This design was run with modified .lib files in place of the original ASAP7 PDK's. Gate delays, capacitances and power were changed (see the excerpt below), so these are not the results of the original ASAP7. The PDK's .lef, .gds and wire RC files are unchanged.

<file path="src/rtl/scr_ctrl_pkg.sv">
// Shared definitions for the 802.11a DATA-field scrambler controller:
// FSM state encoding, field lengths and the reset seed.
package scr_ctrl_pkg;

    typedef enum logic [2:0] {
        ST_IDLE,
        ST_LOAD,
        ST_SERVICE,
        ST_DATA,
        ST_TAIL,
        ST_PAD,
        ST_DONE
    } state_e;

    localparam int         SERVICE_BITS = 16;
    localparam int         TAIL_BITS    = 6;
    localparam logic [6:0] DEFAULT_SEED = 7'h7F;

endpackage

</file>
<file path="src/rtl/scr_byte_fifo.sv">
// Two-entry, 8-bit byte buffer between the MAC byte interface and the
// bit sequencer; head is visible combinationally from the storage flops.
module scr_byte_fifo (
    input  logic       clk_i,
    input  logic       rst_ni,
    input  logic       flush_i,
    input  logic       push_i,
    input  logic [7:0] data_i,
    input  logic       pop_i,
    output logic [7:0] data_o,
    output logic       full_o,
    output logic       empty_o
);

    logic [7:0] mem_q [0:1];
    logic       wr_ptr_q;
    logic       rd_ptr_q;
    logic [1:0] count_q;
    logic       do_push;
    logic       do_pop;

    assign full_o  = (count_q == 2'd2);
    assign empty_o = (count_q == 2'd0);
    assign do_push = push_i && !full_o;
    assign do_pop  = pop_i && !empty_o;
    assign data_o  = mem_q[rd_ptr_q];

    always_ff @(posedge clk_i or negedge rst_ni) begin
        if (!rst_ni) begin
            wr_ptr_q <= 1'b0;
            rd_ptr_q <= 1'b0;
            count_q  <= 2'd0;
        end else if (flush_i) begin
            wr_ptr_q <= 1'b0;
            rd_ptr_q <= 1'b0;
            count_q  <= 2'd0;
        end else begin
            if (do_push) wr_ptr_q <= ~wr_ptr_q;
            if (do_pop)  rd_ptr_q <= ~rd_ptr_q;
            case ({do_push, do_pop})
                2'b10:   count_q <= count_q + 2'd1;
                2'b01:   count_q <= count_q - 2'd1;
                default: count_q <= count_q;
            endcase
        end
    end

    always_ff @(posedge clk_i) begin
        if (do_push && !flush_i) mem_q[wr_ptr_q] <= data_i;
    end

endmodule

</file>
<file path="src/rtl/scrambler_ctrl.sv">
// Sequences one 802.11a DATA field per request: seed load, SERVICE zeros,
// PSDU bits LSB first, zeroed tail and pad up to a whole OFDM symbol.
module scrambler_ctrl
    import scr_ctrl_pkg::*;
#(
    parameter int LEN_W   = 12,
    parameter int NDBPS_W = 8
) (
    input  logic               clk_i,
    input  logic               rst_ni,
    input  logic               req_i,
    input  logic [LEN_W-1:0]   len_i,
    input  logic [NDBPS_W-1:0] ndbps_i,
    input  logic [6:0]         seed_i,
    input  logic [7:0]         byte_i,
    input  logic               byte_valid_i,
    output logic               byte_ready_o,
    output logic               scr_start_o,
    output logic [6:0]         scr_seed_o,
    output logic               scr_x_o,
    input  logic               scr_y_i,
    output logic               bit_o,
    output logic               bit_valid_o,
    output logic               busy_o,
    output logic               done_o,
    output logic               err_o
);

    state_e             state_q;
    logic [LEN_W-1:0]   len_q;
    logic [NDBPS_W-1:0] ndbps_q;
    logic [6:0]         seed_q;
    logic [LEN_W-1:0]   byte_cnt_q;
    logic [LEN_W-1:0]   fetched_q;
    logic [2:0]         bit_cnt_q;
    logic [3:0]         stage_q;
    logic [NDBPS_W-1:0] sym_q;
    logic               busy_q;
    logic               scr_start_q;
    logic               bit_q;
    logic               bit_valid_q;
    logic               done_q;
    logic               err_q;

    logic [7:0]         fifo_head;
    logic               fifo_full;
    logic               fifo_empty;
    logic               byte_push;
    logic               byte_pop;
    logic [1:0]         fifo_level;
    logic [1:0]         level_d;
    logic               last_bit;
    logic               last_byte;
    logic               need_byte;
    logic               underrun;
    logic               sym_last;
    logic [NDBPS_W-1:0] sym_d;

    assign byte_ready_o = busy_q && (state_q == ST_SERVICE || state_q == ST_DATA)
                          && (fetched_q < len_q) && !fifo_full;
    assign byte_push    = byte_valid_i && byte_ready_o;

    assign last_bit  = (state_q == ST_DATA) && (bit_cnt_q == 3'd7);
    assign last_byte = (byte_cnt_q == len_q - LEN_W'(1));
    assign byte_pop  = last_bit;

    // Look one cycle ahead: a byte must already sit in the buffer on the
    // cycle its bit 0 is scrambled, otherwise the frame is aborted.
    assign fifo_level = fifo_full ? 2'd2 : {1'b0, !fifo_empty};
    assign level_d    = fifo_level + {1'b0, byte_push} - {1'b0, byte_pop};
    assign need_byte  = (state_q == ST_SERVICE && stage_q == 4'(SERVICE_BITS - 1)
                         && len_q != '0)
                        || (last_bit && !last_byte);
    assign underrun   = need_byte && (level_d == 2'd0);

    assign sym_last = (sym_q == ndbps_q - NDBPS_W'(1));
    assign sym_d    = sym_last ? '0 : sym_q + NDBPS_W'(1);

    assign scr_x_o     = (state_q == ST_DATA) ? fifo_head[bit_cnt_q] : 1'b0;
    assign scr_start_o = scr_start_q;
    assign scr_seed_o  = seed_q;
    assign bit_o       = bit_q;
    assign bit_valid_o = bit_valid_q;
    assign busy_o      = busy_q;
    assign done_o      = done_q;
    assign err_o       = err_q;

    scr_byte_fifo u_fifo (
        .clk_i   (clk_i),
        .rst_ni  (rst_ni),
        .flush_i (underrun),
        .push_i  (byte_push),
        .data_i  (byte_i),
        .pop_i   (byte_pop),
        .data_o  (fifo_head),
        .full_o  (fifo_full),
        .empty_o (fifo_empty)
    );

    always_ff @(posedge clk_i or negedge rst_ni) begin
        if (!rst_ni) begin
            state_q     <= ST_IDLE;
            len_q       <= '0;
            ndbps_q     <= '0;
            seed_q      <= DEFAULT_SEED;
            byte_cnt_q  <= '0;
            fetched_q   <= '0;
            bit_cnt_q   <= '0;
            stage_q     <= '0;
            sym_q       <= '0;
            busy_q      <= 1'b0;
            scr_start_q <= 1'b0;
            bit_q       <= 1'b0;
            bit_valid_q <= 1'b0;
            done_q      <= 1'b0;
            err_q       <= 1'b0;
        end else begin
            done_q      <= 1'b0;
            err_q       <= 1'b0;
            bit_valid_q <= scr_start_q;
            bit_q       <= scr_start_q && (state_q != ST_TAIL) && scr_y_i;
            if (scr_start_q) sym_q <= sym_d;
            if (byte_push)   fetched_q <= fetched_q + LEN_W'(1);

            case (state_q)
                ST_IDLE: begin
                    if (req_i) begin
                        if (ndbps_i == '0) begin
                            err_q <= 1'b1;
                        end else begin
                            len_q     <= len_i;
                            ndbps_q   <= ndbps_i;
                            seed_q    <= seed_i;
                            fetched_q <= '0;
                            busy_q    <= 1'b1;
                            state_q   <= ST_LOAD;
                        end
                    end
                end
                ST_LOAD: begin
                    stage_q     <= '0;
                    sym_q       <= '0;
                    scr_start_q <= 1'b1;
                    state_q     <= ST_SERVICE;
                end
                ST_SERVICE: begin
                    stage_q <= stage_q + 4'd1;
                    if (stage_q == 4'(SERVICE_BITS - 1)) begin
                        stage_q <= '0;
                        if (len_q == '0) begin
                            state_q <= ST_TAIL;
                        end else if (underrun) begin
                            err_q       <= 1'b1;
                            busy_q      <= 1'b0;
                            scr_start_q <= 1'b0;
                            state_q     <= ST_IDLE;
                        end else begin
                            bit_cnt_q  <= '0;
                            byte_cnt_q <= '0;
                            state_q    <= ST_DATA;
                        end
                    end
                end
                ST_DATA: begin
                    bit_cnt_q <= bit_cnt_q + 3'd1;
                    if (last_bit) begin
                        if (last_byte) begin
                            stage_q <= '0;
                            state_q <= ST_TAIL;
                        end else if (underrun) begin
                            err_q       <= 1'b1;
                            busy_q      <= 1'b0;
                            scr_start_q <= 1'b0;
                            state_q     <= ST_IDLE;
                        end else begin
                            byte_cnt_q <= byte_cnt_q + LEN_W'(1);
                        end
                    end
                end
                ST_TAIL: begin
                    stage_q <= stage_q + 4'd1;
                    if (stage_q == 4'(TAIL_BITS - 1)) begin
                        if (sym_d == '0) begin
                            scr_start_q <= 1'b0;
                            state_q     <= ST_DONE;
                        end else begin
                            state_q <= ST_PAD;
                        end
                    end
                end
                ST_PAD: begin
                    if (sym_last) begin
                        scr_start_q <= 1'b0;
                        state_q     <= ST_DONE;
                    end
                end
                ST_DONE: begin
                    done_q  <= 1'b1;
                    busy_q  <= 1'b0;
                    state_q <= ST_IDLE;
                end
                default: begin
                    scr_start_q <= 1'b0;
                    busy_q      <= 1'b0;
                    state_q     <= ST_IDLE;
                end
            endcase
        end
    end

endmodule

</file>
<file path="config.mk">
export PLATFORM = asap7
export DESIGN_NAME = scrambler_ctrl
export DESIGN_NICKNAME = d
export VERILOG_FILES = /design/src/rtl/scr_ctrl_pkg.sv /design/src/rtl/scr_byte_fifo.sv /design/src/rtl/scrambler_ctrl.sv
export SDC_FILE = /design/constraint.sdc
export NUM_CORES = 1
export LEC_CHECK = 0
export ABC_AREA = 1
export ABC_CLOCK_PERIOD_IN_PS = 648
export BC_NLDM_LIB_FILES = /design/modified/asap7sc7p5t_AO_RVT_FF_nldm_211120.lib /design/modified/asap7sc7p5t_INVBUF_RVT_FF_nldm_220122.lib /design/modified/asap7sc7p5t_OA_RVT_FF_nldm_211120.lib /design/modified/asap7sc7p5t_SIMPLE_RVT_FF_nldm_211120.lib /design/modified/asap7sc7p5t_SEQ_RVT_FF_nldm_220123.lib
export BUFFER_PORTS_ARGS = -buffer_cell BUFx4_ASAP7_75t_R
export CORE_ASPECT_RATIO = 1.4
export CORE_MARGIN = 2.5
export CORE_UTILIZATION = 25
export CORNER = BC
export DETAILED_ROUTE_END_ITERATION = 12
export GPL_ROUTABILITY_DRIVEN = 0
export PLACE_DENSITY = 0.53
export SLEW_MARGIN = 30
export SYNTH_ARGS = -nofsm -noshare
export SYNTH_HDL_FRONTEND = slang
export SYNTH_SLANG_ARGS = --single-unit
</file>
<file path="constraint.sdc">
# times in ps, capacitances in fF
create_clock -name clk_i -period 648 [get_ports clk_i]
set_clock_uncertainty 20 [all_clocks]
set_input_delay 162 -clock clk_i [delete_from_list [all_inputs] [get_ports clk_i]]
set_output_delay 162 -clock clk_i [all_outputs]
set_load 0.5 [all_outputs]
</file>
<file path="asap7_excerpts/config.mk">
# From asap7/config.mk (excerpt)
# A value set with ?= is a default, which the design's own settings replace.
export DONT_USE_CELLS          = *x1p*_ASAP7* *xp*_ASAP7*
export DONT_USE_CELLS          += SDF* ICG*
export IO_PLACER_H             ?= M4
export IO_PLACER_V             ?= M5
export MIN_ROUTING_LAYER       ?= M2
export MIN_CLK_ROUTING_LAYER   ?= M4
export MAX_ROUTING_LAYER       ?= M7
</file>
<file path="asap7_excerpts/tech.lef">
# From asap7/lef/asap7_tech_1x_201209.lef (excerpt)
LAYER M1
  TYPE ROUTING ;
  DIRECTION VERTICAL ;
  PITCH 0.036 ;
  WIDTH 0.018 ;
END M1
LAYER M2
  TYPE ROUTING ;
  DIRECTION HORIZONTAL ;
  WIDTH 0.018 ;
  PITCH 0.045 0.036 ;
END M2
LAYER M3
  TYPE ROUTING ;
  DIRECTION VERTICAL ;
  PITCH 0.036 ;
  WIDTH 0.018 ;
END M3
LAYER M4
  TYPE ROUTING ;
  DIRECTION HORIZONTAL ;
  PITCH 0.048 ;
  WIDTH 0.024 ;
END M4
LAYER M5
  TYPE ROUTING ;
  DIRECTION VERTICAL ;
  PITCH 0.048 ;
  WIDTH 0.024 ;
END M5
LAYER M6
  TYPE ROUTING ;
  DIRECTION HORIZONTAL ;
  PITCH 0.064 ;
  WIDTH 0.032 ;
END M6
LAYER M7
  TYPE ROUTING ;
  DIRECTION VERTICAL ;
  PITCH 0.064 ;
  WIDTH 0.032 ;
  TYPE ROUTING ;
  DIRECTION VERTICAL ;
END M7
# From asap7/lef/asap7sc7p5t_28_R_1x_220121a.lef (excerpt)
SITE asap7sc7p5t
  CLASS CORE ;
  SIZE 0.054 BY 0.270 ;
END asap7sc7p5t
</file>
<file path="asap7_excerpts/setRC.tcl">
# From asap7/setRC.tcl (excerpt)
# kohm/um and fF/um, for estimates until the routed wires are extracted.
set_layer_rc -layer M2 -resistance 4.62311E-02 -capacitance 1.84542E-01
set_layer_rc -layer M3 -resistance 3.63251E-02 -capacitance 1.53955E-01
set_layer_rc -layer M4 -resistance 2.03083E-02 -capacitance 1.89434E-01
set_layer_rc -layer M5 -resistance 1.93005E-02 -capacitance 1.71593E-01
set_layer_rc -layer M6 -resistance 1.18619E-02 -capacitance 1.76146E-01
set_layer_rc -layer M7 -resistance 1.25311E-02 -capacitance 1.47030E-01
set_wire_rc -signal -resistance 3.23151E-02 -capacitance 1.73323E-01
set_wire_rc -clock -resistance 5.13971E-02 -capacitance 1.44549E-01
</file>
<file path="asap7_excerpts/modified/cells.lib">
/* Modified .lib (not the original ASAP7 values) */
/* Excerpt of the modified library that the flow read. It holds, for a selection of cell families,
   the type with the most instances after synthesis of run 1. It also covers part of the worst setup
   path after synthesis of run 1. Delay tables are given for some arcs of that path, cut to the rows
   and columns near its slews and loads. Of an arc's conditions, only those that set its delay on
   the path are kept. The other tables are samples, cut to their first index points. Units and
   nominal conditions, the same in each file, are given once. Everything else is left out. */
/* /design/modified/asap7sc7p5t_AO_RVT_FF_nldm_211120.lib (modified) */
library (asap7sc7p5t_AO_RVT_FF_nldm_211120) {
  delay_model : table_lookup;
  capacitive_load_unit (1,ff);
  leakage_power_unit : "1pW";
  time_unit : "1ps";
  voltage_unit : "1V";
  nom_voltage : 0.77;
  lu_table_template (delay_template_7x7_x1) {
    variable_1 : input_net_transition;
    variable_2 : total_output_net_capacitance;
  }
  power_lut_template (power_template_7x7_x1) {
    variable_1 : input_transition_time;
    variable_2 : total_output_net_capacitance;
  }
  cell (AOI21x1_ASAP7_75t_R) {
    area : 0.11664;
    leakage_power () {
      value : 120.381;
    }
    pin (Y) {
      direction : output;
      function : "(!A1 * !B) + (!A2 * !B)";
      max_capacitance : 23.04;
      timing () {
        related_pin : "A1";
        timing_sense : negative_unate;
        timing_type : combinational;
        cell_rise (delay_template_7x7_x1) {
          index_1 ("5, 10, 20");
          index_2 ("0.36, 0.72, 1.44");
          values ( \
            "5.19228, 6.0938, 7.81151", \
            "6.01026, 7.01248, 8.75994", \
            "7.1294, 8.2834, 10.3437" \
          );
        }
      }
      internal_power () {
        related_pin : "B";
        when : "(!A1 * !A2)";
        rise_power (power_template_7x7_x1) {
          index_1 ("5, 10, 20");
          index_2 ("0.36, 0.72, 1.44");
          values ( \
            "0.360528, 0.365836, 0.371353", \
            "0.354461, 0.357406, 0.3626", \
            "0.359173, 0.360226, 0.362116" \
          );
        }
      }
    }
    pin (A1) {
      direction : input;
      capacitance : 1.22739;
      rise_capacitance : 1.21105;
      fall_capacitance : 1.22739;
    }
    pin (A2) {
      direction : input;
      capacitance : 1.07887;
      rise_capacitance : 1.07795;
      fall_capacitance : 1.07887;
    }
    pin (B) {
      direction : input;
      capacitance : 1.2292;
      rise_capacitance : 1.2292;
      fall_capacitance : 1.22674;
    }
  }
}
/* /design/modified/asap7sc7p5t_INVBUF_RVT_FF_nldm_220122.lib (modified) */
library (asap7sc7p5t_INVBUF_RVT_FF_nldm_211120) {
  lu_table_template (delay_template_7x7_x1) {
    variable_1 : input_net_transition;
    variable_2 : total_output_net_capacitance;
  }
  cell (BUFx2_ASAP7_75t_R) {
    area : 0.0729;
    leakage_power () {
      value : 115.682;
    }
    pin (Y) {
      direction : output;
      function : "A";
      max_capacitance : 92.16;
      timing () {
        related_pin : "A";
        timing_sense : positive_unate;
        timing_type : combinational;
        cell_rise (delay_template_7x7_x1) {
          index_1 ("10, 20");
          index_2 ("5.76, 11.52");
          values ( \
            "16.4205, 22.5498", \
            "18.5598, 24.6882" \
          );
        }
      }
    }
    pin (A) {
      direction : input;
      capacitance : 0.519338;
      rise_capacitance : 0.519338;
      fall_capacitance : 0.519035;
    }
  }
  cell (INVx1_ASAP7_75t_R) {
    area : 0.04374;
    leakage_power () {
      value : 76.6481;
    }
    pin (Y) {
      direction : output;
      function : "!A";
      max_capacitance : 46.08;
      timing () {
        related_pin : "A";
        timing_sense : negative_unate;
        timing_type : combinational;
        cell_fall (delay_template_7x7_x1) {
          index_1 ("20, 40");
          index_2 ("2.88, 5.76, 11.52");
          values ( \
            "13.9281, 20.6117, 33.4023", \
            "18.1335, 26.4324, 39.6797" \
          );
        }
      }
    }
    pin (A) {
      direction : input;
      capacitance : 0.895668;
      rise_capacitance : 0.895618;
      fall_capacitance : 0.895668;
    }
  }
}
/* /design/modified/asap7sc7p5t_OA_RVT_FF_nldm_211120.lib (modified) */
library (asap7sc7p5t_OA_RVT_FF_nldm_211120) {
  lu_table_template (delay_template_7x7_x1) {
    variable_1 : input_net_transition;
    variable_2 : total_output_net_capacitance;
  }
  cell (OA21x2_ASAP7_75t_R) {
    area : 0.10206;
    leakage_power () {
      value : 299.534;
    }
    pin (Y) {
      direction : output;
      function : "(A1 * B) + (A2 * B)";
      max_capacitance : 92.16;
      timing () {
        related_pin : "B";
        timing_sense : positive_unate;
        timing_type : combinational;
        when : "(A1 * A2)";
        cell_fall (delay_template_7x7_x1) {
          index_1 ("10, 20, 40");
          index_2 ("1.44, 2.88");
          values ( \
            "15.8314, 18.1365", \
            "19.2558, 21.6027", \
            "24.3655, 26.8144" \
          );
        }
      }
    }
    pin (A1) {
      direction : input;
      capacitance : 0.704927;
      rise_capacitance : 0.695537;
      fall_capacitance : 0.704927;
    }
    pin (A2) {
      direction : input;
      capacitance : 0.739279;
      rise_capacitance : 0.739279;
      fall_capacitance : 0.7392;
    }
    pin (B) {
      direction : input;
      capacitance : 0.725406;
      rise_capacitance : 0.725406;
      fall_capacitance : 0.717347;
    }
  }
}
/* /design/modified/asap7sc7p5t_SIMPLE_RVT_FF_nldm_211120.lib (modified) */
library (asap7sc7p5t_SIMPLE_RVT_FF_nldm_250407) {
  lu_table_template (delay_template_7x7) {
    variable_1 : input_net_transition;
    variable_2 : total_output_net_capacitance;
  }
  power_lut_template (power_template_7x7) {
    variable_1 : input_transition_time;
    variable_2 : total_output_net_capacitance;
  }
  cell (AND2x2_ASAP7_75t_R) {
    area : 0.08748;
    cell_leakage_power : 120.634;
    leakage_power () {
      value : 120.634;
    }
    pin (Y) {
      direction : output;
      function : "(A * B)";
      max_capacitance : 92.16;
      internal_power () {
        related_pin : "B";
        rise_power (power_template_7x7) {
          index_1 ("5, 10");
          index_2 ("1.44, 2.88");
          values ( \
            "0.617897, 0.638531", \
            "0.608554, 0.62659" \
          );
        }
      }
    }
    pin (A) {
      direction : input;
      capacitance : 0.51463;
      rise_capacitance : 0.51463;
      fall_capacitance : 0.504355;
    }
    pin (B) {
      direction : input;
      capacitance : 0.52508;
      rise_capacitance : 0.524286;
      fall_capacitance : 0.52508;
    }
  }
  cell (AND3x1_ASAP7_75t_R) {
    area : 0.08748;
    pin (Y) {
      direction : output;
      function : "(A * B * C)";
      max_capacitance : 46.08;
      timing () {
        related_pin : "A";
        timing_sense : positive_unate;
        timing_type : combinational;
        cell_fall (delay_template_7x7) {
          index_1 ("5, 10, 20");
          index_2 ("0.72, 1.44");
          values ( \
            "9.34051, 11.0847", \
            "10.7996, 12.5432", \
            "12.9918, 14.7989" \
          );
        }
      }
    }
    pin (A) {
      direction : input;
      capacitance : 0.594523;
      rise_capacitance : 0.593704;
      fall_capacitance : 0.594523;
    }
    pin (B) {
      direction : input;
      capacitance : 0.557327;
      rise_capacitance : 0.557327;
      fall_capacitance : 0.547161;
    }
    pin (C) {
      direction : input;
      capacitance : 0.587329;
      rise_capacitance : 0.587329;
      fall_capacitance : 0.576465;
    }
  }
  cell (NAND2x1_ASAP7_75t_R) {
    area : 0.08748;
    cell_leakage_power : 92.0087;
    leakage_power () {
      value : 92.0087;
    }
    pin (Y) {
      direction : output;
      function : "(!A) + (!B)";
      max_capacitance : 46.08;
      timing () {
        related_pin : "A";
        timing_sense : negative_unate;
        timing_type : combinational;
        cell_rise (delay_template_7x7) {
          index_1 ("5, 10, 20");
          index_2 ("0.72, 1.44");
          values ( \
            "6.5917, 8.29362", \
            "7.98488, 9.69697", \
            "10.4502, 12.4873" \
          );
        }
      }
    }
    pin (A) {
      direction : input;
      capacitance : 1.45662;
      rise_capacitance : 1.45662;
      fall_capacitance : 1.41117;
    }
    pin (B) {
      direction : input;
      capacitance : 1.45874;
      rise_capacitance : 1.45657;
      fall_capacitance : 1.45874;
    }
  }
  cell (NOR2x1_ASAP7_75t_R) {
    area : 0.08748;
    cell_leakage_power : 112.847;
    leakage_power () {
      value : 112.847;
    }
    pin (Y) {
      direction : output;
      function : "(!A * !B)";
      max_capacitance : 46.08;
      timing () {
        related_pin : "A";
        timing_sense : negative_unate;
        timing_type : combinational;
        cell_rise (delay_template_7x7) {
          index_1 ("5, 10");
          index_2 ("0.72, 1.44, 2.88");
          values ( \
            "9.74749, 12.4614, 17.7693", \
            "11.4984, 14.2988, 19.6333" \
          );
        }
      }
    }
    pin (A) {
      direction : input;
      capacitance : 1.07855;
      rise_capacitance : 1.04222;
      fall_capacitance : 1.07855;
    }
    pin (B) {
      direction : input;
      capacitance : 1.09315;
      rise_capacitance : 1.09315;
      fall_capacitance : 1.09121;
    }
  }
  cell (OR4x1_ASAP7_75t_R) {
    area : 0.10206;
    cell_leakage_power : 118.825;
    leakage_power () {
      value : 118.825;
    }
    pin (Y) {
      direction : output;
      function : "(A) + (B) + (C) + (D)";
      max_capacitance : 46.08;
    }
    pin (A) {
      direction : input;
      capacitance : 0.65693;
      rise_capacitance : 0.65693;
      fall_capacitance : 0.65538;
    }
    pin (B) {
      direction : input;
      capacitance : 0.613645;
      rise_capacitance : 0.602144;
      fall_capacitance : 0.613645;
    }
    pin (C) {
      direction : input;
      capacitance : 0.612334;
      rise_capacitance : 0.599666;
      fall_capacitance : 0.612334;
    }
    pin (D) {
      direction : input;
      capacitance : 0.630443;
      rise_capacitance : 0.61667;
      fall_capacitance : 0.630443;
    }
  }
  cell (OR5x1_ASAP7_75t_R) {
    area : 0.11664;
    pin (Y) {
      direction : output;
      function : "(A) + (B) + (C) + (D) + (E)";
      max_capacitance : 46.08;
      timing () {
        related_pin : "B";
        timing_sense : positive_unate;
        timing_type : combinational;
        cell_fall (delay_template_7x7) {
          index_1 ("5, 10");
          index_2 ("0.72, 1.44");
          values ( \
            "27.3428, 30.4903", \
            "28.2896, 31.4282" \
          );
        }
      }
    }
    pin (A) {
      direction : input;
      capacitance : 0.56734;
      rise_capacitance : 0.56734;
      fall_capacitance : 0.565436;
    }
    pin (B) {
      direction : input;
      capacitance : 0.522478;
      rise_capacitance : 0.511084;
      fall_capacitance : 0.522478;
    }
    pin (C) {
      direction : input;
      capacitance : 0.520474;
      rise_capacitance : 0.508527;
      fall_capacitance : 0.520474;
    }
    pin (D) {
      direction : input;
      capacitance : 0.52088;
      rise_capacitance : 0.508005;
      fall_capacitance : 0.52088;
    }
    pin (E) {
      direction : input;
      capacitance : 0.561649;
      rise_capacitance : 0.547954;
      fall_capacitance : 0.561649;
    }
  }
  cell (TIEHIx1_ASAP7_75t_R) {
    area : 0.04374;
    cell_leakage_power : 1.01187;
    leakage_power () {
      value : 1.01187;
    }
    pin (H) {
      direction : output;
      function : "1";
    }
  }
  cell (XOR2x2_ASAP7_75t_R) {
    area : 0.16038;
    cell_leakage_power : 244.466;
    leakage_power () {
      value : 244.466;
    }
    pin (Y) {
      direction : output;
      function : "(A * !B) + (!A * B)";
      max_capacitance : 92.16;
      timing () {
        related_pin : "A";
        timing_sense : non_unate;
        timing_type : combinational;
        cell_rise (delay_template_7x7) {
          index_1 ("5, 10, 20");
          index_2 ("1.44, 2.88, 5.76");
          values ( \
            "23.7056, 26.3587, 30.875", \
            "25.2114, 27.8687, 32.3841", \
            "27.8302, 30.4898, 35.008" \
          );
        }
      }
    }
    pin (A) {
      direction : input;
      capacitance : 1.04562;
      rise_capacitance : 0.964655;
      fall_capacitance : 1.04562;
    }
    pin (B) {
      direction : input;
      capacitance : 1.13583;
      rise_capacitance : 1.13583;
      fall_capacitance : 1.12896;
    }
  }
}
/* /design/modified/asap7sc7p5t_SEQ_RVT_FF_nldm_220123.lib (modified) */
library (asap7sc7p5t_SEQ_RVT_FF_nldm_220123) {
  lu_table_template (delay_template_7x7) {
    variable_1 : input_net_transition;
    variable_2 : total_output_net_capacitance;
  }
  power_lut_template (passive_power_template_7x1) {
    variable_1 : input_transition_time;
  }
  cell (DFFASRHQNx1_ASAP7_75t_R) {
    area : 0.37908;
    leakage_power () {
      value : 474.771;
    }
    pin (QN) {
      direction : output;
      function : "IQN";
      max_capacitance : 46.08;
      timing () {
        related_pin : "CLK";
        timing_sense : non_unate;
        timing_type : rising_edge;
        cell_rise (delay_template_7x7) {
          index_1 ("5, 10, 20");
          index_2 ("0.72, 1.44");
          values ( \
            "50.9826, 55.8566", \
            "53.0734, 57.9614", \
            "56.8102, 61.6987" \
          );
        }
      }
    }
    pin (CLK) {
      direction : input;
      capacitance : 0.583656;
      rise_capacitance : 0.583656;
      fall_capacitance : 0.583431;
      internal_power () {
        when : "(!D * !RESETN * !SETN * !QN)";
        rise_power (passive_power_template_7x1) {
          index_1 ("5, 10");
          values ( \
            "0.270945, 0.267025" \
          );
        }
      }
    }
    pin (D) {
      direction : input;
      capacitance : 0.723178;
      rise_capacitance : 0.723178;
      fall_capacitance : 0.719793;
    }
    pin (RESETN) {
      direction : input;
      capacitance : 0.931374;
      rise_capacitance : 0.931374;
      fall_capacitance : 0.928351;
    }
    pin (SETN) {
      direction : input;
      capacitance : 1.35077;
      rise_capacitance : 1.34805;
      fall_capacitance : 1.35077;
    }
    ff (IQN,IQNN) {
      clear : "!SETN";
      clocked_on : "CLK";
      next_state : "!D";
      preset : "!RESETN";
    }
  }
}
</file>
Results with the modified .lib:
* Word-level counts from Yosys, hierarchy flattened *
Memory sizes are Yosys's and may differ from the RTL's.
Index checks and enable logic that the tools add are counted.
W data, S select, Z words.

word-level totals
  register bits after elaboration = 79
  RAM bits = 16
  input port bits = 40
  output and inout bits = 15
  logic and storage cells = 179
  memories kept = 1

memory list
  name          depth  width  rd ports  clocked after Yosys merged registers in  write ports  RTL line             source
  u_fifo.mem_q  2      8      1         0                                        1            scr_byte_fifo.sv:15  logic [7:0] mem_q [0:1];

cells by class
  $add $sub $neg = 11
  $lt $le $gt $ge = 2
  equality and inequality tests = 28
  muxes and demuxes = 72
  bitwise operators = 5
  reductions and logical operators = 42

operators by type and width
  kind                     count
  $mux W12                 10
  $mux W3                  12
  $mux W1                  31
  $add A12 B1 Y12 const B  2
  $mux W8                  3
  $pmux W12 S2             1
  $ne A2 B2 Y1 const B     11
  $reduce_and A7 Y1        3
  $pmux W3 S6              1
  $logic_not A8 Y1         2
  $pmux W4 S4              1
  $logic_and A1 B1 Y1      14
  $eq A12 B12 Y1           1
  $eq A3 B3 Y1 const B     4
  $logic_not A12 Y1        1
  $lt A12 B12 Y1           1
  $mux W4                  3
  $reduce_bool A12 Y1      1
  $sub A12 B1 Y12 const B  1
  $add A8 B1 Y8 const B    1
  $eq A8 B8 Y1             1
  $mux W2                  4
  $reduce_and A8 Y1        1
  $reduce_bool A2 Y1       4
  other kinds (34)         46

* Longest topological paths before layout *
Gate-level depths: netlist of run 1.

  word-level depth = 14
  gate-level depth with buffers = 15
  mapped depth without buffers = 14

* Hierarchy *
From an unflattened synthesis of run 1, not the netlist that was laid out.

second synthesis, totals
  cell total of the unflattened synthesis = 747
  area total of the unflattened synthesis = 96.155 µm²

by module, submodules not included
  module          times used  cells each  area an instance (µm²)  seq. area each (µm²)
  scrambler_ctrl  1           635         81.371                  28.431
  scr_byte_fifo   1           112         14.784                  6.182

* Worst setup path after synthesis of run 1 *
No wires, ideal clock.

  path kind = reg-to-output
  start point = register u_fifo.rd_ptr_q
  end point = output scr_x_o
  arrival time = 174.4 ps
  data required time = 466.0 ps
  slack = 291.6 ps
  cell stages (with the launch flop) = 7
  buffers on the path = 1
  path through = DFFASRHQNx1 -> BUFx2 -> INVx1 -> OA211x2 -> OA21x2 -> OR5x1 -> AND3x1

on the way
  word-level cells in the longest chain between the ends = 4

ends and longest elaborated chain
  what                           RTL line              source
  start, declared                scr_byte_fifo.sv:17   logic rd_ptr_q;
  start signal, assigned         scr_byte_fifo.sv:39   if (do_pop) rd_ptr_q <= ~rd_ptr_q;
  $mem_v2 Z2 W8                  n/a
  $bmux W1 S3                    scrambler_ctrl.sv:79  assign scr_x_o = (state_q == ST_DATA) ? fifo_head[bit_cnt_q] : 1'b0;
  $mux W1 (not written as such)  scrambler_ctrl.sv:79
  $mux W1                        scrambler_ctrl.sv:79
  end, declared                  scrambler_ctrl.sv:20  output logic scr_x_o,

Every way passes these cells. The select of a mux whose other input is x is not followed.

* Final worst setup path of run 1 *
Same ends and word-level chain as after synthesis.

* The excerpt's cells in the synthesized netlist of run 1 *
instances and area
  library cell                   count  area of all instances (µm²)
  INVx1                          128    5.599
  AOI21x1                        104    12.131
  DFFASRHQNx1                    79     29.947
  AND2x2                         66     5.774
  NAND2x1                        55     4.811
  NOR2x1                         45     3.937
  AND3x1                         44     3.849
  OA21x2                         19     1.939
  XOR2x2                         17     2.726
  BUFx2                          17     1.239
  OR4x1                          10     1.021
  OR5x1                          1      0.117
  TIEHIx1                        1      0.044
  types not in the excerpt (29)  204    27.629
  all cells                      790    100.762

* Cell delays on the worst setup path before layout of run 1 *
No wires, ideal clock.

launch
  path kind = reg-to-output
  clock arrival at the launching flip-flop = 0.0 ps

arcs
  library cell  pins       transitions   input transition (ps)  fanout  output load (fF)  cell delay (ps)  arrival at the output (ps)
  DFFASRHQNx1   CLK -> QN  rise -> rise  0.0                    1       0.52              47.5             47.5
  BUFx2         A -> Y     rise -> rise  16.6                   10      8.68              20.9             68.5
  INVx1         A -> Y     rise -> fall  22.6                   8       6.64              23.3             91.8
  OA211x2       A1 -> Y    fall -> fall  34.6                   1       0.72              30.4             122.2
  OA21x2        B -> Y     fall -> fall  11.0                   1       0.52              14.7             136.9
  OR5x1         B -> Y     fall -> fall  6.7                    1       0.59              27.1             164.0
  AND3x1        A -> Y     fall -> fall  10.5                   1       0.50              10.4             174.4

at the end point
  arrival time = 174.4 ps
  data required time = 466.0 ps
  slack = 291.6 ps

Results with the modified .lib:
==> results of run 1 <==
==> routing by layer <==
metal  vias up  GRT usage [%]  wire (um)
M6           0              0          0
M2        3846          8.087        792
M7           -              0          0
M4          53          1.137        104
M1        2682              -          -
M3         156          8.621       1083
M5           0          1.428         73
==> state kept, by name, indices dropped and copies added, names as in the netlist, 2 cells and up <==
name	count
scr_seed_o	7
byte_cnt_q	12
u_fifo.count_q	2
bit_cnt_q	3
sym_q	8
fetched_q	12
stage_q	4
u_fifo.mem_q	16
state_q	3
len_q	12
ndbps_q	8
==> worst max-delay path, stage by stage, from the launching register on <==
cell and delay [ps]:
DFFASRHQNx1 94, INVx1 42, OA211x2 35, OA21x2 15, OR5x1 28, AND3x1 12, BUFx4 14
==> synth_stat cells (7+ instances only) <==
master / count
AND3x1: 44
AND2x4: 9
XOR2x2: 17
OA21x2: 19
AOI21x1: 104
BUFx2: 17
INVx1: 128
OAI21x1: 12
AOI22x1: 15
NOR2x1: 45
NAND2x1: 55
DFFHQNx1: 16
AO21x1: 63
BUFx6f: 7
BUFx3: 7
NAND3x1: 16
DFFASRHQNx1: 79
OR4x1: 10
AND2x2: 66
==> path summary, 6_finish.rpt <==
check | to | slack, ps | cells past startpoint
max | scr_x_o | 188 | 6
min | stage_q[2] | 31 | 1
max reg2reg | byte_cnt_q[6] | 226 | 9
min reg2reg | stage_q[2] | 31 | 1
max in group asynchronous | scr_seed_o[2] | 400 | 1
min in group asynchronous | byte_cnt_q[1] | 113 | 1
==> metrics by stage <==
step	worst slack (ps)	cell area (sq um)	power [uW]
5_1_grt	177.4	113.4	1544
3_5_place_dp	219.1	110.9	1331
3_3_place_gp	222.5	110.9	1327
4_1_cts	184.4	113.2	1489
6_report	188.4	113.4	1478
2_1_floorplan	291.6	104.2	1252
==> power groups by stage <==
| stage | Combinational, uW | Sequential (uW) | Clock (uW) |
|---|---|---|---|
| 5_1_grt | 979 | 399 | 166 |
| 6_report | 933 | 391 | 154 |
| 3_3_place_gp | 931 | 395 | 0 |
| 2_1_floorplan | 920 | 332 | 0 |
| 3_5_place_dp | 936 | 395 | 0 |
| 4_1_cts | 938 | 392 | 158 |
==> final cells by class <==
type	count	area (sq um)
flip-flops and latches	95	34.61
tie cells	79	3.455
inverters	135	6.036
repair buffers	56	5.861
multi-input cells	521	56.09
well taps	174	5.074
fillers	1898	283.6
clock buffers	12	2.056
clock inverters	3	0.2333
==> cell families after synthesis <==
family | count (synthesis) | synth area share (%)
AND/OR/NAND/NOR | 265 | 25.77
flip-flops | 95 | 34.35
XOR/XNOR | 29 | 4.717
other | 1 | 0.04341
AO/OA/AOI/OAI | 227 | 25.18
buffers and inverters | 173 | 9.941
==> flow_metrics.py, run 1 <==
metrics = {
    "outcome": {
        "status": "complete, no violations",
    },
    "setup_path": {
        "rr_startpoint": "state_q[0]",
        "crit_fanout": 10,
        "critPathRequiredTime_ps": 466,
        "crit_start": "u_fifo.rd_ptr_q",
        "crit_path_end_kind": "output pin",
        "worstSetupPathType": "flop to output pin",
        "crit_arrival_ps": 278,
        "start_kind": "flop",
    },
    "cts": {
        "path_clk_slew_ps": 12,
        "post-cts-setup-buffers": 0,
        "ctsLongestPathBuffers": 2,
        "cts_sinks": 95,
        "worstSkewPairLatency_ps": 35,
        "cts.repair.resized": 0,
        "ctsHoldBuffers": 0,
        "htreeDepth": 3,
        "root_buffer": "BUFx8",
        "tritoncts": "done",
        "numCtsBuffers": 9,
    },
    "timing": {
        "rsz0062_at_grt": "no",
        "hold_viol_final": 0,
        "tightest_slew_ps": 176.4,
        "min_period_ps": 459.6,
        "final-setup-viol-count": 0,
        "fmax_mhz": 2176,
        "hold-worst-slack_ps": 31.14,
        "drv_slew": 0,
        "post-route-period-util_pct": 70.93,
        "slew_headroom_pct": 44.88,
        "setup_tns_ps": 0,
    },
    "placed_design": {
        "post-dp-hpwl_um": 1608,
        "port_buffers": 54,
        "placed_cells": 1059,
    },
    "drt": {
        "antenna_left": 0,
        "viasPerCell": 6.267,
        "drc": 0,
        "drt-total-wl_um": 2053,
        "vias": 6737,
        "wl_per_cell_um": 1.910,
        "drtPass1Iterations": 2,
        "drt_iter0_drc": 108,
    },
    "synthesis": {
        "syn_avg_cell_area_sq_um": 0.1275,
        "yosys-top-cells-area": "DFFASRHQNx1 (30%), AOI21x1 (12%), AND2x2 (5.7%)",
        "synth_cells": 790,
        "ys_types": 42,
        "syn_area_sq_um": 100.8,
        "synthArstFlopShare_pct": 83.16,
        "yosys.area.top_type": "DFFASRHQNx1",
        "ys_warn_count": 1,
        "seq_area_frac_synth_pct": 34.35,
        "synthFlopType": "DFFASRHQNx1",
        "yosysTopAreaCellShare_pct": 29.72,
        "synth-seq-cells": 95,
    },
    "global_route": {
        "grt_pass1_vias": 6205,
        "grtUsageTotal_pct": 3.993,
        "grt_overflow": 0,
        "grt_pass1_wl_um": 3209,
        "grt_max_degree": 80,
    },
    "power_and_ir_drop": {
        "powerDensity_nw_per_um2": 13030,
        "vdd_drop_max_mv": 2.264,
        "clkPwrFrac_pct": 10.4,
        "switching_share_pct": 48.32,
        "p_leak_uw": 0.1041,
        "power.internal_uw": 763.6,
        "combPwrFrac_pct": 63.1,
        "seqPwrFrac_pct": 26.4,
        "p_sw_uw": 714.1,
    },
    "final_layout": {
        "antenna_cells": 0,
        "area_growth_pct": 12.56,
        "nets": 937,
        "layout_common_cells": "INVx1 (128), AOI21x1 (104), DFFASRHQNx1 (79), TIEHIx1 (79), AND2x2 (66)",
        "mostFrequentLayoutCell": "INVx1",
        "utilization_pct": 28.57,
        "drive_gt1_share_pct": 23.53,
        "layoutNonFillerInstCount": 1075,
    },
    "min_path": {
        "hold_start": "stage_q[2]",
        "hp-class": "flop to flop",
    },
    "die": {
        "die_w_um": 21.97,
        "io_pins": 55,
        "dieHeight_um": 28.75,
        "design.core.area_sq_um": 397.0,
        "rows": 87,
        "initial_core_util_pct": 25.38,
        "die_area_sq_um": 631.6,
    },
    "run": {
        "max_cap_viol_count": 0,
    },
}
Power figures use the tool's default switching activity.
==> run 2: changes to the inputs <==
Settings changed: ABC_AREA 1 to 0, ABC_CLOCK_PERIOD_IN_PS 648 to 380, PLACE_DENSITY 0.53 to 0.54.
Clock period 648 ps to 380 ps, I/O delays scaled along.
Results with the modified .lib:
==> run 2 against run 1 <==
  * Critical path depth increased by 1
  * Sequential power increased by 60%
  * Hold slack improved by 3.4 ps
  * Global-route usage increased by 0.36 points
  * Final cell count decreased by 8.2%
  * Clock-buffer cell count decreased by 2
  * Register-to-register slack got worse by 200 ps
  * Core utilization increased by 1.3 points
  * Die area decreased by 8.1%
==> flow_metrics.py, run 2 <==
metrics = {
    "setup_path": {
        "crit_fanout": 4,
        "worstSetupPathType": "flop to output pin",
        "start_kind": "flop",
        "critPathRequiredTime_ps": 265,
        "crit_path_end_kind": "output pin",
        "crit_arrival_ps": 250,
    },
    "drt": {
        "antenna_left": 0,
        "drtPass1Iterations": 3,
        "viasPerCell": 6.587,
        "drt-total-wl_um": 2081,
        "vias": 6501,
        "wl_per_cell_um": 2.108,
        "drc": 0,
        "drt_iter0_drc": 131,
    },
    "final_layout": {
        "antenna_cells": 0,
        "post-route-cell-area_sq_um": 106.0,
        "seq_area_sq_um": 34.61,
        "drive_gt1_share_pct": 27.95,
        "area_growth_pct": 17.05,
        "multi_input_area_sq_um": 48.16,
        "nFillCells": 1684,
        "regMostFlops": "u_fifo.mem_q",
        "layout_common_cells": "INVx1 (89), DFFASRHQNx1 (79), TIEHIx1 (79)",
        "largest_reg_flops": 16,
        "nets": 858,
        "mostFrequentLayoutCell": "INVx1",
    },
    "global_route": {
        "grt_overflow": 0,
        "grt_pass1_wl_um": 3214,
        "grtUsageTotal_pct": 4.357,
        "grt_pass1_vias": 6045,
        "grt_max_degree": 80,
    },
    "power_and_ir_drop": {
        "power_uw": 2316,
        "p_leak_uw": 0.1029,
        "combPwrFrac_pct": 61.4,
        "seqPwrFrac_pct": 27.1,
        "vdd_drop_max_mv": 4.225,
        "power.internal_uw": 1372,
        "powerDensity_nw_per_um2": 21850,
        "switching_share_pct": 40.73,
        "clkPwrFrac_pct": 11.5,
        "p_sw_uw": 943.3,
    },
    "synthesis": {
        "synth-seq-cells": 95,
        "syn_avg_cell_area_sq_um": 0.1314,
        "synthFlopType": "DFFASRHQNx1",
        "yosysTopAreaCellShare_pct": 33.07,
        "synth_cells": 689,
        "ys_warn_count": 1,
        "ys_types": 38,
        "netlist_top_cells_count": "INVx1 (90), DFFASRHQNx1 (79), AO21x1 (69)",
        "yosys.area.top_type": "DFFASRHQNx1",
        "seq_area_frac_synth_pct": 38.22,
        "syn_area_sq_um": 90.56,
        "synth.most_common_cell": "INVx1",
        "synthArstFlopShare_pct": 83.16,
        "yosys-top-cells-area": "DFFASRHQNx1 (33%), AO21x1 (6.7%), DFFHQNx1 (5.2%)",
    },
    "timing": {
        "final-setup-viol-count": 0,
        "min_period_ps": 365.2,
        "fin_ws_ps": 14.81,
        "drv_slew": 0,
        "slew_headroom_pct": 43.11,
        "hold_viol_final": 0,
        "post-route-period-util_pct": 96.10,
        "setup_tns_ps": 0,
        "fmax_mhz": 2738,
        "tightest_slew_ps": 182.0,
        "rsz0062_at_grt": "no",
    },
    "die": {
        "io_pins": 55,
        "die_w_um": 21.09,
        "initial_core_util_pct": 25.50,
        "rows": 82,
        "dieHeight_um": 27.52,
        "die_area_sq_um": 580.2,
        "design.core.area_sq_um": 355.1,
    },
    "cts": {
        "root_buffer": "BUFx8",
        "numCtsBuffers": 9,
        "post-cts-setup-buffers": 0,
        "path_clk_slew_ps": 13,
        "ctsHoldBuffers": 0,
        "cts.repair.resized": 0,
        "ctsLongestPathBuffers": 2,
        "htreeDepth": 3,
        "worstSkewPairLatency_ps": 35,
        "cts_sinks": 95,
        "tritoncts": "done",
    },
    "min_path": {
        "hp-class": "flop to flop",
    },
    "run": {
        "max_cap_viol_count": 0,
    },
    "placed_design": {
        "dpl_worst_slack_ps": 31.72,
        "port_buffers": 54,
        "dpl_cell_area_sq_um": 103.7,
        "post-dp-hpwl_um": 1574,
    },
    "outcome": {
        "status": "complete, no violations",
    },
}
-- run 2: changes by cell type after synthesis, moves of 25 or more --
cell     before  now
AOI21x1     104    5
INVx1       128   90
NAND2x1      55   20
AND2x2       66   36
BUFx2        17   47
OR4x1        10   36
OR3x1         2   27
-- run 2: power groups by stage --
| stage | clock [uW] | combinational [uW] | sequential, uW |
|---|---|---|---|
| 4_1_cts | 274 | 1430 | 629 |
| 3_3_place_gp | 0 | 1420 | 635 |
| 6_report | 266 | 1420 | 627 |
| 5_1_grt | 283 | 1490 | 640 |
| 2_1_floorplan | 0 | 1270 | 589 |
| 3_5_place_dp | 0 | 1430 | 634 |
-- run 2: through the flow --
stage	hold WS (ps)	std cells	util, %
after detailed placement	33.91	971	29.19
after CTS	34.89	987	29.85
final	34.50	987	29.85
after global placement	34.30	971	29.19
after floorplan	32.29	767	-
after global routing	36.68	987	29.85
-- run 2: area by class of cell --
cell class / instances / area share (%)
Multi-Input combinational cell: 452 / 45.43
Sequential cell: 95 / 32.65
Timing Repair Buffer: 90 / 8.171
Tap cell: 164 / 4.512
Inverter: 91 / 3.783
Tie cell: 79 / 3.260
Clock buffer: 10 / 1.788
Clock inverter: 6 / 0.3989
-- run 2: worst max-delay path, cell delays in order, from the launching register on --
cell and delay, ps:
DFFASRHQNx1 74, XOR2x2 34, AO21x1 13, NOR3x1 23
OA21x2 24, OR4x1 26, INVx1 7, BUFx4 13
-- run 2: layer usage --
layer	global-route usage, %	wire (um)	part of all wire, %	vias up
M6	0	0	0	0
M4	1.564	142	6.8	41
M3	9.084	1079	52	222
M1	-	-	-	2573
M5	1.599	67	3.2	0
M7	0	0	0	-
M2	8.863	792	38	3665
-- run 2: worst paths after layout --
kind	cells past startpoint	slack (ps)	startpoint	endpoint
max	7	15	fetched_q[8]	byte_ready_o
min	2	34	u_fifo.mem_q[0][0]	u_fifo.mem_q[0][0]
max reg2reg	9	28	len_q[3]	byte_cnt_q[3]
min reg2reg	2	34	u_fifo.mem_q[0][0]	u_fifo.mem_q[0][0]
max in group asynchronous	1	200	rst_ni	scr_seed_o[5]
min in group asynchronous	1	42	rst_ni	ndbps_q[2]
-- run 2: cell families after synthesis --
| family | synth area share [%] |
|---|---|
| buffers and inverters | 8.549 |
| AO/OA/AOI/OAI | 20.01 |
| AND/OR/NAND/NOR | 26.78 |
| XOR/XNOR | 6.392 |
| other | 0.04830 |
| flip-flops | 38.22 |
==> run 3: changes to the inputs <==
Settings changed: CORE_UTILIZATION 25 to 26, PLACE_DENSITY 0.54 to 0.56.
Results with the modified .lib:
==> run 3 against run 2 <==
  * Die area fell by 3.1%
  * Hold slack worse by 0.24 ps
  * Core utilization increased by 0.86 points
==> flow_metrics.py, run 3 (synthesis results as in run 2) <==
metrics = {
    "outcome": {
        "status": "complete, no violations",
    },
    "cts": {
        "worstSkewPairLatency_ps": 35,
        "cts.repair.resized": 0,
        "htreeDepth": 3,
        "cts_sinks": 95,
        "post-cts-setup-buffers": 0,
        "ctsLongestPathBuffers": 2,
        "root_buffer": "BUFx8",
        "ctsHoldBuffers": 0,
        "numCtsBuffers": 9,
        "path_clk_slew_ps": 12,
        "tritoncts": "done",
    },
    "timing": {
        "hold-worst-slack_ps": 34.26,
        "rsz0062_at_grt": "no",
        "fmax_mhz": 2737,
        "drv_slew": 0,
        "min_period_ps": 365.4,
        "tightest_slew_ps": 244.5,
        "hold_viol_final": 0,
        "final-setup-viol-count": 0,
        "post-route-period-util_pct": 96.16,
        "slew_headroom_pct": 23.60,
        "setup_tns_ps": 0,
    },
    "die": {
        "die_w_um": 20.77,
        "rows": 81,
        "design.core.area_sq_um": 343.7,
        "io_pins": 55,
        "initial_core_util_pct": 26.35,
        "die_area_sq_um": 562.5,
        "dieHeight_um": 27.08,
    },
    "final_layout": {
        "drive_gt1_share_pct": 27.65,
        "nFillCells": 1651,
        "nets": 856,
        "largest_reg_flops": 16,
        "regMostFlops": "u_fifo.mem_q",
        "layout_common_cells": "INVx1 (90), DFFASRHQNx1 (79), TIEHIx1 (79)",
        "mostFrequentLayoutCell": "INVx1",
        "antenna_cells": 0,
        "area_growth_pct": 16.57,
    },
    "drt": {
        "drtPass1Iterations": 3,
        "antenna_left": 0,
        "dr_wl_m3_um": 1079,
        "drt-total-wl_um": 2044,
        "drc": 0,
        "wl_m4_um": 152,
        "viasPerCell": 6.665,
        "wl_per_cell_um": 2.079,
        "m2_length_um": 729,
        "vias": 6552,
        "drt_iter0_drc": 118,
    },
    "power_and_ir_drop": {
        "powerDensity_nw_per_um2": 21730,
        "p_leak_uw": 0.1026,
        "vdd_drop_max_mv": 4.682,
    },
    "setup_path": {
        "crit_fanout": 4,
        "worstSetupPathType": "flop to output pin",
        "crit_arrival_ps": 250,
        "critPathRequiredTime_ps": 265,
        "start_kind": "flop",
        "crit_path_end_kind": "output pin",
    },
    "min_path": {
        "hp-class": "input pin to asynchronous set/reset pin",
    },
    "placed_design": {
        "post-dp-hpwl_um": 1557,
        "port_buffers": 54,
    },
    "global_route": {
        "grt_overflow": 0,
        "grt_pass1_vias": 5943,
        "grtUsageTotal_pct": 4.399,
        "grt_pass1_wl_um": 3141,
        "grt_max_degree": 80,
    },
    "run": {
        "max_cap_viol_count": 0,
    },
}
[run 3: cell types whose count changed in the layout (fill, tap and decap cells not counted), sizes merged]
| cell | delta |
|---|---|
| BUF | -3 |
| INV | +1 |
[run 3: path summary, 6_finish.rpt]
kind	start	end	slack, ps	cells past startpoint
setup / recovery	fetched_q[8]	byte_ready_o	15	7
min in group clk_i	u_fifo.mem_q[0][2]	u_fifo.mem_q[0][2]	36	2
setup reg to reg	len_q[1]	byte_cnt_q[3]	23	9
hold / removal	rst_ni	ndbps_q[2]	34	1
hold reg to reg	u_fifo.mem_q[0][2]	u_fifo.mem_q[0][2]	36	2
max in group asynchronous	rst_ni	scr_seed_o[4]	176	1
[run 3: layout make-up]
class	instances	area, sq um	share of cell area [%]
Clock buffer	9	1.575	1.492
Clock inverter	7	0.5540	0.5249
Inverter	91	3.995	3.785
Multi-Input combinational cell	452	48.16	45.62
Sequential cell	95	34.61	32.79
Tap cell	162	4.724	4.475
Tie cell	79	3.455	3.273
Timing Repair Buffer	88	8.486	8.039
[run 3: worst max-delay path, cell delays in order (launching register included)]
cell	delay (ps)
DFFASRHQNx1	75
XOR2x2	33
AO21x1	13
NOR3x1	23
OA21x2	24
OR4x1	26
INVx1	7
BUFx4	13
[run 3: power breakdown]
| group | internal [uW] | switching [uW] | leakage (uW) |
|---|---|---|---|
| Sequential | 471 | 169 | 0.0283 |
| Combinational | 788 | 608 | 0.0716 |
| Clock | 94.3 | 164 | 0.00274 |
[run 3: per-stage QoR]
step                      total power [uW]  area (sq um)  setup WS [ps]  std cells  util (%)
after floorplan                       1863         93.97          37.44        767         -
after global placement                2047         103.4          27.17        967     30.10
after detailed placement              2049         103.4          25.45        967     30.10
after global routing                  2387         105.6          2.554        983     30.72
final                                 2294         105.6          14.61        983     30.72
after CTS                             2312         105.6          8.947        983     30.72
[run 3: layer usage]
metal | vias to the layer above | GRT usage (%) | part of all wire (%)
M1 | 2569 | - | -
M3 | 245 | 9.523 | 53
M6 | 0 | 0 | 0
M7 | - | 0 | 0
M2 | 3690 | 8.292 | 36
M4 | 48 | 1.617 | 7.4
M5 | 0 | 1.892 | 4.0
